## config.mk

```make
export PLATFORM = asap7
export DESIGN_NAME = race_reaction_timer
export DESIGN_NICKNAME = d
export VERILOG_FILES = /design/src/rtl/race_reaction_timer.sv
export SDC_FILE = /design/constraint.sdc
export NUM_CORES = 1
export LEC_CHECK = 0
export BUFFER_PORTS_ARGS = -buffer_cell BUFx2_ASAP7_75t_R
export CORE_MARGIN = 1
export CORE_UTILIZATION = 53
export CORNER = BC
export CTS_BUF_LIST = BUFx4_ASAP7_75t_R
export DETAILED_ROUTE_END_ITERATION = 10
export GPL_TIMING_DRIVEN = 0
export PLACE_DENSITY = 0.76
export SYNTH_ARGS = -nofsm -noshare
export SYNTH_HDL_FRONTEND = slang
export SYNTH_SLANG_ARGS = --single-unit
```

## constraint.sdc

```tcl
# times in ps, capacitances in fF
create_clock -name CLOCK -period 200 [get_ports CLOCK]
set_input_delay 30 -clock CLOCK [delete_from_list [all_inputs] [get_ports CLOCK]]
set_output_delay 30 -clock CLOCK [all_outputs]
set_load 2 [all_outputs]
```

## src/rtl/race_reaction_timer.sv

```systemverilog
// Driver-side reaction timer: measures green-to-launch cycles or flags a false start.
// Optional abort on no launch within TIMEOUT cycles is enabled by defining RRT_TIMEOUT_EN.
module race_reaction_timer #(
  parameter int unsigned CNT_W   = 8,
  parameter int unsigned TIMEOUT = 200
) (
  input  logic             CLOCK,
  input  logic             RESET,
  input  logic             RED,
  input  logic             YELLOW,
  input  logic             GREEN,
  input  logic             LAUNCH,
  input  logic             ACK,
  output logic [CNT_W-1:0] REACT_TIME,
  output logic             VALID,
  output logic             FALSE_START,
  output logic             LIGHT_ERR,
  output logic             TIMED_OUT
);

`ifdef RRT_TIMEOUT_EN
  typedef enum logic [2:0] {
    S_IDLE, S_STAGED, S_ARMED, S_TIMING, S_RESULT, S_FOUL, S_TMO
  } state_t;
`else
  typedef enum logic [2:0] {
    S_IDLE, S_STAGED, S_ARMED, S_TIMING, S_RESULT, S_FOUL
  } state_t;
`endif

  localparam logic [CNT_W-1:0] CNT_MAX = '1;

  // TIMEOUT has to be reachable by the saturating counter.
  if (TIMEOUT > (2 ** CNT_W) - 1) begin : g_bad_timeout
    $error("race_reaction_timer: TIMEOUT exceeds counter range");
  end

  state_t           state;
  logic [CNT_W-1:0] cnt;
  logic             is_r;
  logic             is_y;
  logic             is_g;
  logic             is_bad;

  always_comb begin
    is_r   = ({RED, YELLOW, GREEN} == 3'b100);
    is_y   = ({RED, YELLOW, GREEN} == 3'b010);
    is_g   = ({RED, YELLOW, GREEN} == 3'b001);
    is_bad = !(is_r || is_y || is_g);
  end

`ifdef RRT_TIMEOUT_EN
  localparam logic [CNT_W-1:0] TMO_CNT = CNT_W'(TIMEOUT);
  logic timed_out_q;
  assign TIMED_OUT = timed_out_q;
`else
  assign TIMED_OUT = 1'b0;
`endif

  always_ff @(posedge CLOCK) begin
    if (RESET) begin
      state       <= S_IDLE;
      cnt         <= '0;
      REACT_TIME  <= '0;
      VALID       <= 1'b0;
      FALSE_START <= 1'b0;
      LIGHT_ERR   <= 1'b0;
`ifdef RRT_TIMEOUT_EN
      timed_out_q <= 1'b0;
`endif
    end else begin
      case (state)
        S_IDLE: begin
          if (is_r) state <= S_STAGED;
        end

        S_STAGED, S_ARMED: begin
          if (is_bad) LIGHT_ERR <= 1'b1;
          if (LAUNCH) begin
            state       <= S_FOUL;
            FALSE_START <= 1'b1;
          end else if (is_g) begin
            state <= S_TIMING;
            cnt   <= CNT_W'(1);
          end else if (is_y) begin
            state <= S_ARMED;
          end
        end

        S_TIMING: begin
          if (is_bad) LIGHT_ERR <= 1'b1;
          if (LAUNCH) begin
            state      <= S_RESULT;
            REACT_TIME <= cnt;
            VALID      <= 1'b1;
          end else if (is_r) begin
            state <= S_STAGED;
          end else begin
`ifdef RRT_TIMEOUT_EN
            if (cnt == TMO_CNT) begin
              state       <= S_TMO;
              timed_out_q <= 1'b1;
            end else
`endif
            if (cnt != CNT_MAX) cnt <= cnt + 1'b1;
          end
        end

`ifdef RRT_TIMEOUT_EN
        S_RESULT, S_FOUL, S_TMO: begin
`else
        S_RESULT, S_FOUL: begin
`endif
          if (ACK) begin
            state       <= S_IDLE;
            VALID       <= 1'b0;
            FALSE_START <= 1'b0;
            LIGHT_ERR   <= 1'b0;
`ifdef RRT_TIMEOUT_EN
            timed_out_q <= 1'b0;
`endif
          end
        end

        default: state <= S_IDLE;
      endcase
    end
  end

endmodule

```

==> flow_summary_export.csv, run 1 <==
group,metric,value,unit
setup_path,max_stage_delay,54,ps
route,wl_m3,145,um
clocking,clk_pin_slew,19,ps
yosys,synth_seq_area_share,0.356,
route,drt-total-wl,310,um
cells_and_area,regArea,6.42,sq um
pwr,finalPower,0.347,mW
route,dr_wl_m4,22,um
cells_and_area,multi_input_area,9.58,sq um
yosys,synth_area,18.0,sq um
clocking,cts_tree,"done",
flow_run,drv_cap,0,
clocking,holdBufCountCts,0,
floorplan,io-pin-count,19,
timing,finalMaxSlewViolations,0,
setup_path,rrSetupSlack,10,ps
floorplan,row_count,21,
place,portBuffers,16,
setup_path,slowest_stage,"DFFHQNx1",
timing,fmax,5260,MHz
yosys,synth_ff_type,"DFFHQNx1",
timing,skew,2.38,ps
timing,period_minus_slack,190,ps
grt,grt_pass1_wl,538,um
clocking,cts_buffers,3,
pwr,power_density,16700,nW/um^2
clocking,clock_path_buffers,2,
route,dr_total_vias,1344,
cells_and_area,num_antenna_cells,0,
yosys,syn_inst,153,
yosys,ys_types,29,
yosys,yosysTopAreaCell,"DFFHQNx1",
route,firstDrtPassIters,2,
setup_path,required,232,ps
floorplan,core_area,32.8,sq um
timing,hold_viol,0,
yosys,yosys_warnings,1,
grt,track_usage,0.0676,
pwr,pwr-share-comb,0.219,
route,initialDrtViolationCount,14,
setup_path,worstPathCellList,"OR5x1 > OA21x2 > AND3x2 > BUFx6f > NOR2x1 > AO221x1",
route,wl_per_cell,1.44,um
cells_and_area,nNetsFinal,181,
pwr,ir_drop,9.98,mV
yosys,synthArstFlopShare,0,
pwr,power.switching,0.0954,mW
cells_and_area,drive_gt1_frac,0.353,
pwr,pwr-share-clk,0.268,
timing,setup_viol,0,
pwr,switching_share,0.275,
grt,gr-total-overflow,0,
place,routabilityCongestion,0.460,
timing,fin_setup_tns,0,ps
route,routed_via_density,6.25,
grt,grt_pass1_vias,1278,
setup_path,critPathMaxFanout,9,
cells_and_area,syn2layout_area_growth,15.4,%
yosys,ys_ff_latch,22,
floorplan,start_util,0.551,
yosys,yosys-top-cells-area,"DFFHQNx1, OA211x2, AO21x1, INVx1, NOR2x1",
yosys,syn_avg_cell_area,0.118,sq um
setup_path,timing.critical_path.arrival,222,ps
clocking,cts_resized,0,
cells_and_area,n_fill_cell,195,
clocking,h-tree-depth,1,
clocking,cts_setup_buffers,0,
timing,rsz0062_at_grt,"no",
yosys,synth_top_area_frac,0.356,
setup_path,cp-end-kind,"flop",
clocking,clk_latency,40,ps
floorplan,die_x,7.83,um
clocking,clock_tree.root_cell,"BUFx4",
setup_path,start_kind,"flop",
setup_path,crit_type,"flop to flop",
floorplan,die_area,61.4,sq um
floorplan,die_height,7.83,um
place,hpwlAfterDp,240,um
pwr,intPower,0.251,mW
worst_hold_path,hold_path_class,"input pin to flop",
route,drc,0,
pwr,leakage,13.9,nW
yosys,syn_nets,160,
route,postRouteAntennaNets,0,
status,status,"completed",
route,wl_m2,130,um
timing,fin_crit_sh,0.951,
timing,slew_headroom,0.851,
timing,worstMarginPinSlew,47.7,ps
pwr,sequentialPowerShare,0.513,
clocking,clkSinkCount,22,
grt,grt_max_degree,14,
[stage by stage]
stage / worst slack, ps / hold WS, ps / cell area [sq um] / cells / utilization
2_1_floorplan: 13.8 / 43.7 / 18.0 / 153 / -
3_3_place_gp: 7.68 / 45.3 / 20.4 / 211 / 0.623
3_5_place_dp: 7.22 / 45.6 / 20.4 / 211 / 0.623
4_1_cts: 11.7 / 5.03 / 20.8 / 215 / 0.635
5_1_grt: 3.52 / 4.48 / 20.8 / 215 / 0.635
6_report: 9.72 / 4.63 / 20.8 / 215 / 0.635
[final cells by class]
class | instances | area share
Clock inverter | 1 | 0.00350
Tie cell | 1 | 0.00210
Multi-Input combinational cell | 94 | 0.460
Clock buffer | 3 | 0.0147
Tap cell | 42 | 0.0589
Inverter | 27 | 0.0568
Sequential cell | 22 | 0.308
Timing Repair Buffer | 16 | 0.0561
Buffer | 9 | 0.0392
[per-layer routing]
layer  vias to the layer above  share of wire  track usage
M7                           -              0            0
M6                           0              0            0
M5                           0          0.035       0.0173
M4                          15          0.071       0.0208
M3                          61           0.47        0.129
M2                         707           0.42        0.164
M1                         561              -            -
[cell usage in the layout (no fill, tap or decap), types with 2 or more instances in the layout]
cell type   n
NAND2x1     4
BUFx4       3
AO221x1     2
AO21x1     16
BUFx6f      2
AND4x1      5
OA21x2      7
AND3x1      9
NOR2x1     13
OAI21x1     2
BUFx2      22
XOR2x2      2
OR3x1       4
OA211x2    13
INVx1      27
AND2x2      6
DFFHQNx1   22
[power by group through the flow]
| stage | combinational (mW) | clock (mW) | sequential, mW |
|---|---|---|---|
| floorplan | 0.0633 | 0 | 0.184 |
| global placement | 0.0750 | 0 | 0.184 |
| detailed placement | 0.0757 | 0 | 0.184 |
| CTS | 0.0758 | 0.0936 | 0.178 |
| global route | 0.0794 | 0.0971 | 0.178 |
| finish | 0.0759 | 0.0930 | 0.178 |
[cell usage after synthesis, types with 2 or more instances]
library cell	count
BUFx2	6
BUFx6f	2
XOR2x2	2
NAND2x1	4
AND2x2	6
OAI21x1	2
INVx1	27
AND4x1	5
AND3x1	9
OA21x2	7
OA211x2	13
NOR2x1	13
OR3x1	4
DFFHQNx1	22
AO221x1	2
AO21x1	16
[kinds of logic (layout without fill, tap and decap cells)]
| family | Yosys count | in the layout | share of synthesized area |
|---|---|---|---|
| compound gates | 44 | 44 | 0.267 |
| xor+xnor | 2 | 2 | 0.0178 |
| buf+inv | 36 | 56 | 0.111 |
| flops | 22 | 22 | 0.356 |
| other cells | 1 | 1 | 0.00243 |
| simple gates | 48 | 48 | 0.247 |
[sequential cells by signal, summed over array words and instances (netlist names)]
signal,cells
LIGHT_ERR,1
VALID,1
REACT_TIME,8
state,3
FALSE_START,1
cnt,8
[critical path: cells and delay by family, from the launching register on]
kind	cells	cell delay [ps]
buffers and inverters	1	14
AND/OR/NAND/NOR	3	66
AO/OA/AOI/OAI	2	46
flip-flops	1	54
[worst paths after layout]
path              startpoint  depth (start not counted)     end
setup / recovery      cnt[5]                          6  cnt[6]
hold / removal         RESET                          2  cnt[0]
setup reg to reg      cnt[5]                          6  cnt[6]
hold reg to reg       cnt[0]                          1  cnt[0]
Note: power is estimated with default switching activity, not from simulation.
==> run 2: changes to the inputs <==
ABC_CLOCK_PERIOD_IN_PS = 200   (was default)
BUFFER_PORTS_ARGS = default   (was -buffer_cell BUFx2_ASAP7_75t_R)
DONT_BUFFER_PORTS = 1   (was default)
PLACE_DENSITY = 0.71   (was 0.76)
==> flow_summary_export.csv, run 2 (synthesis gave the netlist of run 1 again) <==
group,metric,value,unit
pwr,pwr-share-comb,0.206,
setup_path,r2r_cells,6,
pwr,ir_drop,12.1,mV
flow_run,drv_cap,0,
setup_path,max_stage_delay,54,ps
timing,period_minus_slack,191,ps
route,wl_m2,128,um
clocking,clock_path_buffers,2,
grt,grt_pass1_vias,1241,
pwr,leakage,13.0,nW
route,wl_m3,152,um
route,wl_per_cell,1.61,um
setup_path,timing.critical_path.arrival,231,ps
pwr,sequentialPowerShare,0.528,
pwr,finalPower,0.336,mW
clocking,cts_tree,"done",
route,drc,0,
timing,hold_viol,0,
clocking,h-tree-depth,1,
floorplan,io-pin-count,19,
setup_path,timing.rr.start,"cnt[5]",
route,dr_wl_m4,25,um
cells_and_area,final_cell_mix,"INVx1, DFFHQNx1, AO21x1",
cells_and_area,syn2layout_area_growth,8.81,%
setup_path,crit_type,"flop to flop",
route,routed_via_density,6.55,
cells_and_area,nNetsFinal,165,
pwr,power_density,17100,nW/um^2
timing,worstMarginPinSlew,47.9,ps
timing,finalMaxSlewViolations,0,
setup_path,required,240,ps
setup_path,start_kind,"flop",
floorplan,start_util,0.551,
floorplan,die_x,7.83,um
cells_and_area,n_fill_cell,195,
floorplan,die_area,61.4,sq um
clocking,clock_tree.root_cell,"BUFx4",
grt,gr-total-overflow,0,
grt,track_usage,0.0675,
cells_and_area,largestRegisters,"REACT_TIME x8, cnt x8, state x3",
floorplan,core_area,32.8,sq um
floorplan,row_count,21,
clocking,holdBufCountCts,0,
setup_path,worstSetupStartpoint,"cnt[5]",
timing,setup_viol,0,
grt,grt_max_degree,13,
clocking,cts_setup_buffers,0,
setup_path,worstPathCellList,"OR5x1 > OA21x2 > AND3x2 > BUFx6f > OA211x2 > OA221x2",
cells_and_area,num_antenna_cells,0,
route,firstDrtPassIters,2,
place,routabilityCongestion,0.472,
status,status,"completed",
clocking,clk_latency,40,ps
setup_path,slowest_stage,"DFFHQNx1",
pwr,pwr-share-clk,0.266,
setup_path,worstReg2RegEnd,"cnt[4]",
place,portBuffers,0,
timing,fin_setup_tns,0,ps
timing,slew_headroom,0.850,
route,initialDrtViolationCount,25,
timing,rsz0062_at_grt,"no",
timing,skew,2.21,ps
route,postRouteAntennaNets,0,
pwr,switching_share,0.268,
setup_path,rrSetupSlack,9,ps
setup_path,critPathMaxFanout,9,
cells_and_area,regArea,6.42,sq um
setup_path,endpoint,"cnt[4]",
pwr,intPower,0.246,mW
route,drt-total-wl,320,um
cells_and_area,multi_input_area,9.58,sq um
grt,grt_pass1_wl,535,um
cells_and_area,drive_gt1_frac,0.287,
place,hpwlAfterDp,244,um
pwr,power.switching,0.0900,mW
timing,fin_crit_sh,0.953,
clocking,clkSinkCount,22,
timing,fmax,5250,MHz
clocking,cts_resized,0,
cells_and_area,final_common_cell,"INVx1",
setup_path,cp-end-kind,"flop",
route,dr_total_vias,1303,
worst_hold_path,hold_path_class,"input pin to flop",
clocking,cts_buffers,3,
clocking,clk_pin_slew,19,ps
floorplan,die_height,7.83,um
[run 2: how the worst min path moves through the flow]
stage	from	end	slack [ps]	cells past startpoint
after global routing	RESET	cnt[0]	6	2
after CTS	ACK	state[1]	6	3
after global placement	cnt[0]	cnt[0]	45	1
after detailed placement	cnt[0]	cnt[0]	47	1
after floorplan	cnt[0]	cnt[0]	44	1
final	ACK	state[1]	6	3
[run 2: area by class of cell]
class,instances,share of cell area
Sequential cell,22,0.327
Clock inverter,1,0.00297
Tie cell,1,0.00223
Buffer,9,0.0416
Multi-Input combinational cell,94,0.488
Clock buffer,3,0.0156
Tap cell,42,0.0624
Inverter,27,0.0602
[run 2: metal layers]
| layer | vias up | share of wire | GRT usage |
|---|---|---|---|
| M1 | 529 | - | - |
| M2 | 685 | 0.40 | 0.154 |
| M3 | 74 | 0.48 | 0.138 |
| M4 | 15 | 0.078 | 0.0215 |
| M5 | 0 | 0.044 | 0.0151 |
| M6 | 0 | 0 | 0 |
| M7 | - | 0 | 0 |
[run 2: power groups by stage]
stage          Clock, mW  Sequential (mW)  Combinational (mW)
6_report          0.0894            0.178              0.0692
5_1_grt           0.0964            0.178              0.0722
4_1_cts           0.0918            0.178              0.0691
3_5_place_dp           0            0.184              0.0689
3_3_place_gp           0            0.184              0.0682
2_1_floorplan          0            0.184              0.0633
[run 2: per-stage QoR]
stage | util | hold WS (ps) | area (sq um) | instances | setup WS, ps
after CTS | 0.599 | 5.93 | 19.6 | 199 | 11.5
after global placement | 0.588 | 45.3 | 19.3 | 195 | 7.86
final | 0.599 | 6.06 | 19.6 | 199 | 9.37
after detailed placement | 0.588 | 46.8 | 19.3 | 195 | 6.37
after floorplan | - | 43.7 | 18.0 | 153 | 13.8
after global routing | 0.599 | 6.14 | 19.6 | 199 | 5.07
[run 2: critical path, delay by kind of cell, from the launching register on]
family                 cells  cell delay [ps]
buffers and inverters      1               14
flip-flops                 1               54
AO/OA/AOI/OAI              3               70
AND/OR/NAND/NOR            2               51
==> run 3: changes to the inputs <==
CTS_CLUSTER_SIZE = 24   (was default)
REMOVE_ABC_BUFFERS = 1   (was default)
==> flow_summary_export.csv, run 3 (synthesis gave the netlist of run 1 again) <==
group,metric,value,unit
cells_and_area,multi_input_area,9.58,sq um
pwr,power.switching,0.0869,mW
place,routabilityCongestion,0.491,
cells_and_area,fin_area,19.0,sq um
cells_and_area,num_antenna_cells,0,
timing,hold_viol,0,
place,placed_cell_area,18.4,sq um
pwr,leakage,12.1,nW
timing,worstMarginPinSlew,78.3,ps
status,status,"completed",
timing,fin_crit_sh,0.958,
place,hpwlAfterDp,227,um
pwr,pwr-share-clk,0.272,
pwr,sequentialPowerShare,0.560,
cells_and_area,regArea,6.43,sq um
route,drc,0,
timing,fin_setup_tns,0,ps
floorplan,start_util,0.551,
floorplan,die_height,7.83,um
setup_path,timing.rr.start,"state[1]",
cells_and_area,n_fill_cell,183,
setup_path,rrSetupSlack,8,ps
grt,gr-total-overflow,0,
setup_path,worstReg2RegEnd,"cnt[4]",
floorplan,row_count,21,
setup_path,critPathMaxFanout,10,
floorplan,core_area,32.8,sq um
timing,timing.final.ws_setup,8.41,ps
timing,rsz0062_at_grt,"no",
floorplan,die_area,61.4,sq um
place,dp_slack,-0.123,ps
grt,grt_pass1_wl,499,um
cells_and_area,fin_util,0.579,
route,routed_via_density,6.65,
clocking,h-tree-depth,1,
grt,grt_pass1_vias,1187,
setup_path,endpoint,"cnt[4]",
clocking,clkSinkCount,22,
pwr,intPower,0.242,mW
route,firstDrtPassIters,4,
pwr,switching_share,0.264,
grt,grt_max_degree,18,
place,place_inst,186,
flow_run,drv_cap,0,
timing,fmax,5220,MHz
timing,setup_viol,0,
clocking,clk_latency,40,ps
clocking,clk_pin_slew,18,ps
floorplan,io-pin-count,19,
pwr,ir_drop,9.94,mV
setup_path,cp-end-kind,"flop",
timing,finalMaxSlewViolations,0,
cells_and_area,final_common_cell,"INVx1",
floorplan,die_x,7.83,um
route,dr_total_vias,1277,
worst_hold_path,hold_path_class,"input pin to flop",
cells_and_area,nNetsFinal,158,
setup_path,timing.critical_path.arrival,231,ps
setup_path,crit_type,"flop to flop",
cells_and_area,largestRegisters,"REACT_TIME x8, cnt x8, state x3",
grt,track_usage,0.0646,
clocking,cts_setup_buffers,0,
setup_path,required,239,ps
route,wl_m3,150,um
cells_and_area,final_cell_mix,"INVx1, DFFHQNx1, AO21x1",
timing,skew,2.09,ps
timing,slew_headroom,0.755,
clocking,clock_path_buffers,2,
setup_path,r2r_cells,5,
setup_path,start_kind,"flop",
clocking,cts_buffers,3,
timing,period_minus_slack,192,ps
route,wl_per_cell,1.60,um
cells_and_area,drive_gt1_frac,0.260,
clocking,cts_tree,"done",
clocking,clock_tree.root_cell,"BUFx4",
route,dr_wl_m4,21,um
setup_path,worstSetupStartpoint,"state[1]",
route,wl_m2,123,um
pwr,pwr-share-comb,0.169,
place,portBuffers,0,
route,postRouteAntennaNets,0,
cells_and_area,stdcell_count,192,
cells_and_area,syn2layout_area_growth,5.18,%
route,drt-total-wl,307,um
pwr,power_density,17300,nW/um^2
route,initialDrtViolationCount,55,
-- run 3: cell types whose count changed in the layout (fill, tap and decap cells not counted), sizes merged --
| cell | change |
|---|---|
| BUF | -7 |
-- run 3: repair_timing --
action	in CTS	in global routing
endpoints found under the hold margin	4	1
hold buffers	1	1
gates resized for setup	0	1
setup endpoints to repair	0	10
-- run 3: power groups by stage --
stage	combinational, mW	sequential (mW)	clock, mW
final	0.0555	0.184	0.0895
after global routing	0.0580	0.185	0.0948
after CTS	0.0550	0.184	0.0908
after detailed placement	0.0538	0.190	0
after global placement	0.0530	0.190	0
after floorplan	0.0498	0.189	0
-- run 3: worst min-delay path by stage --
stage / from / end / slack [ps] / cells after the start
detailed placement: RESET / cnt[0] / 27 / 1
global placement: RESET / cnt[0] / 26 / 1
finish: RESET / cnt[0] / 1 / 2
CTS: RESET / cnt[1] / 0.2 / 2
floorplan: RESET / cnt[0] / 25 / 1
global route: RESET / cnt[0] / 0.8 / 2
-- run 3: layout make-up --
| class | instances | area share |
|---|---|---|
| clock inverters | 1 | 0.00307 |
| flip-flops and latches | 22 | 0.339 |
| clock buffers | 3 | 0.0161 |
| inverters | 27 | 0.0623 |
| multi-input cells | 94 | 0.505 |
| well taps | 42 | 0.0646 |
| repair buffers | 2 | 0.00769 |
| tie cells | 1 | 0.00231 |
-- run 3: through the flow --
stage,power (mW),hold WS (ps)
after floorplan,0.239,25.3
after global placement,0.243,26.2
after detailed placement,0.244,26.5
after CTS,0.330,0.169
after global routing,0.337,0.781
final,0.329,1.17
-- run 3: per-layer routing --
layer,vias up,share of wire,global-route usage
M7,-,0,0
M6,0,0,0
M5,0,0.036,0.0202
M4,17,0.068,0.0229
M3,71,0.49,0.130
M2,674,0.40,0.142
M1,515,-,-
-- run 3: worst max-delay path: stages, from the launching register on --
cell	delay, ps
DFFHQNx2	59
NAND2x1	22
OA211x2	27
AND3x2	33
NOR2x1	20
OA221x2	28
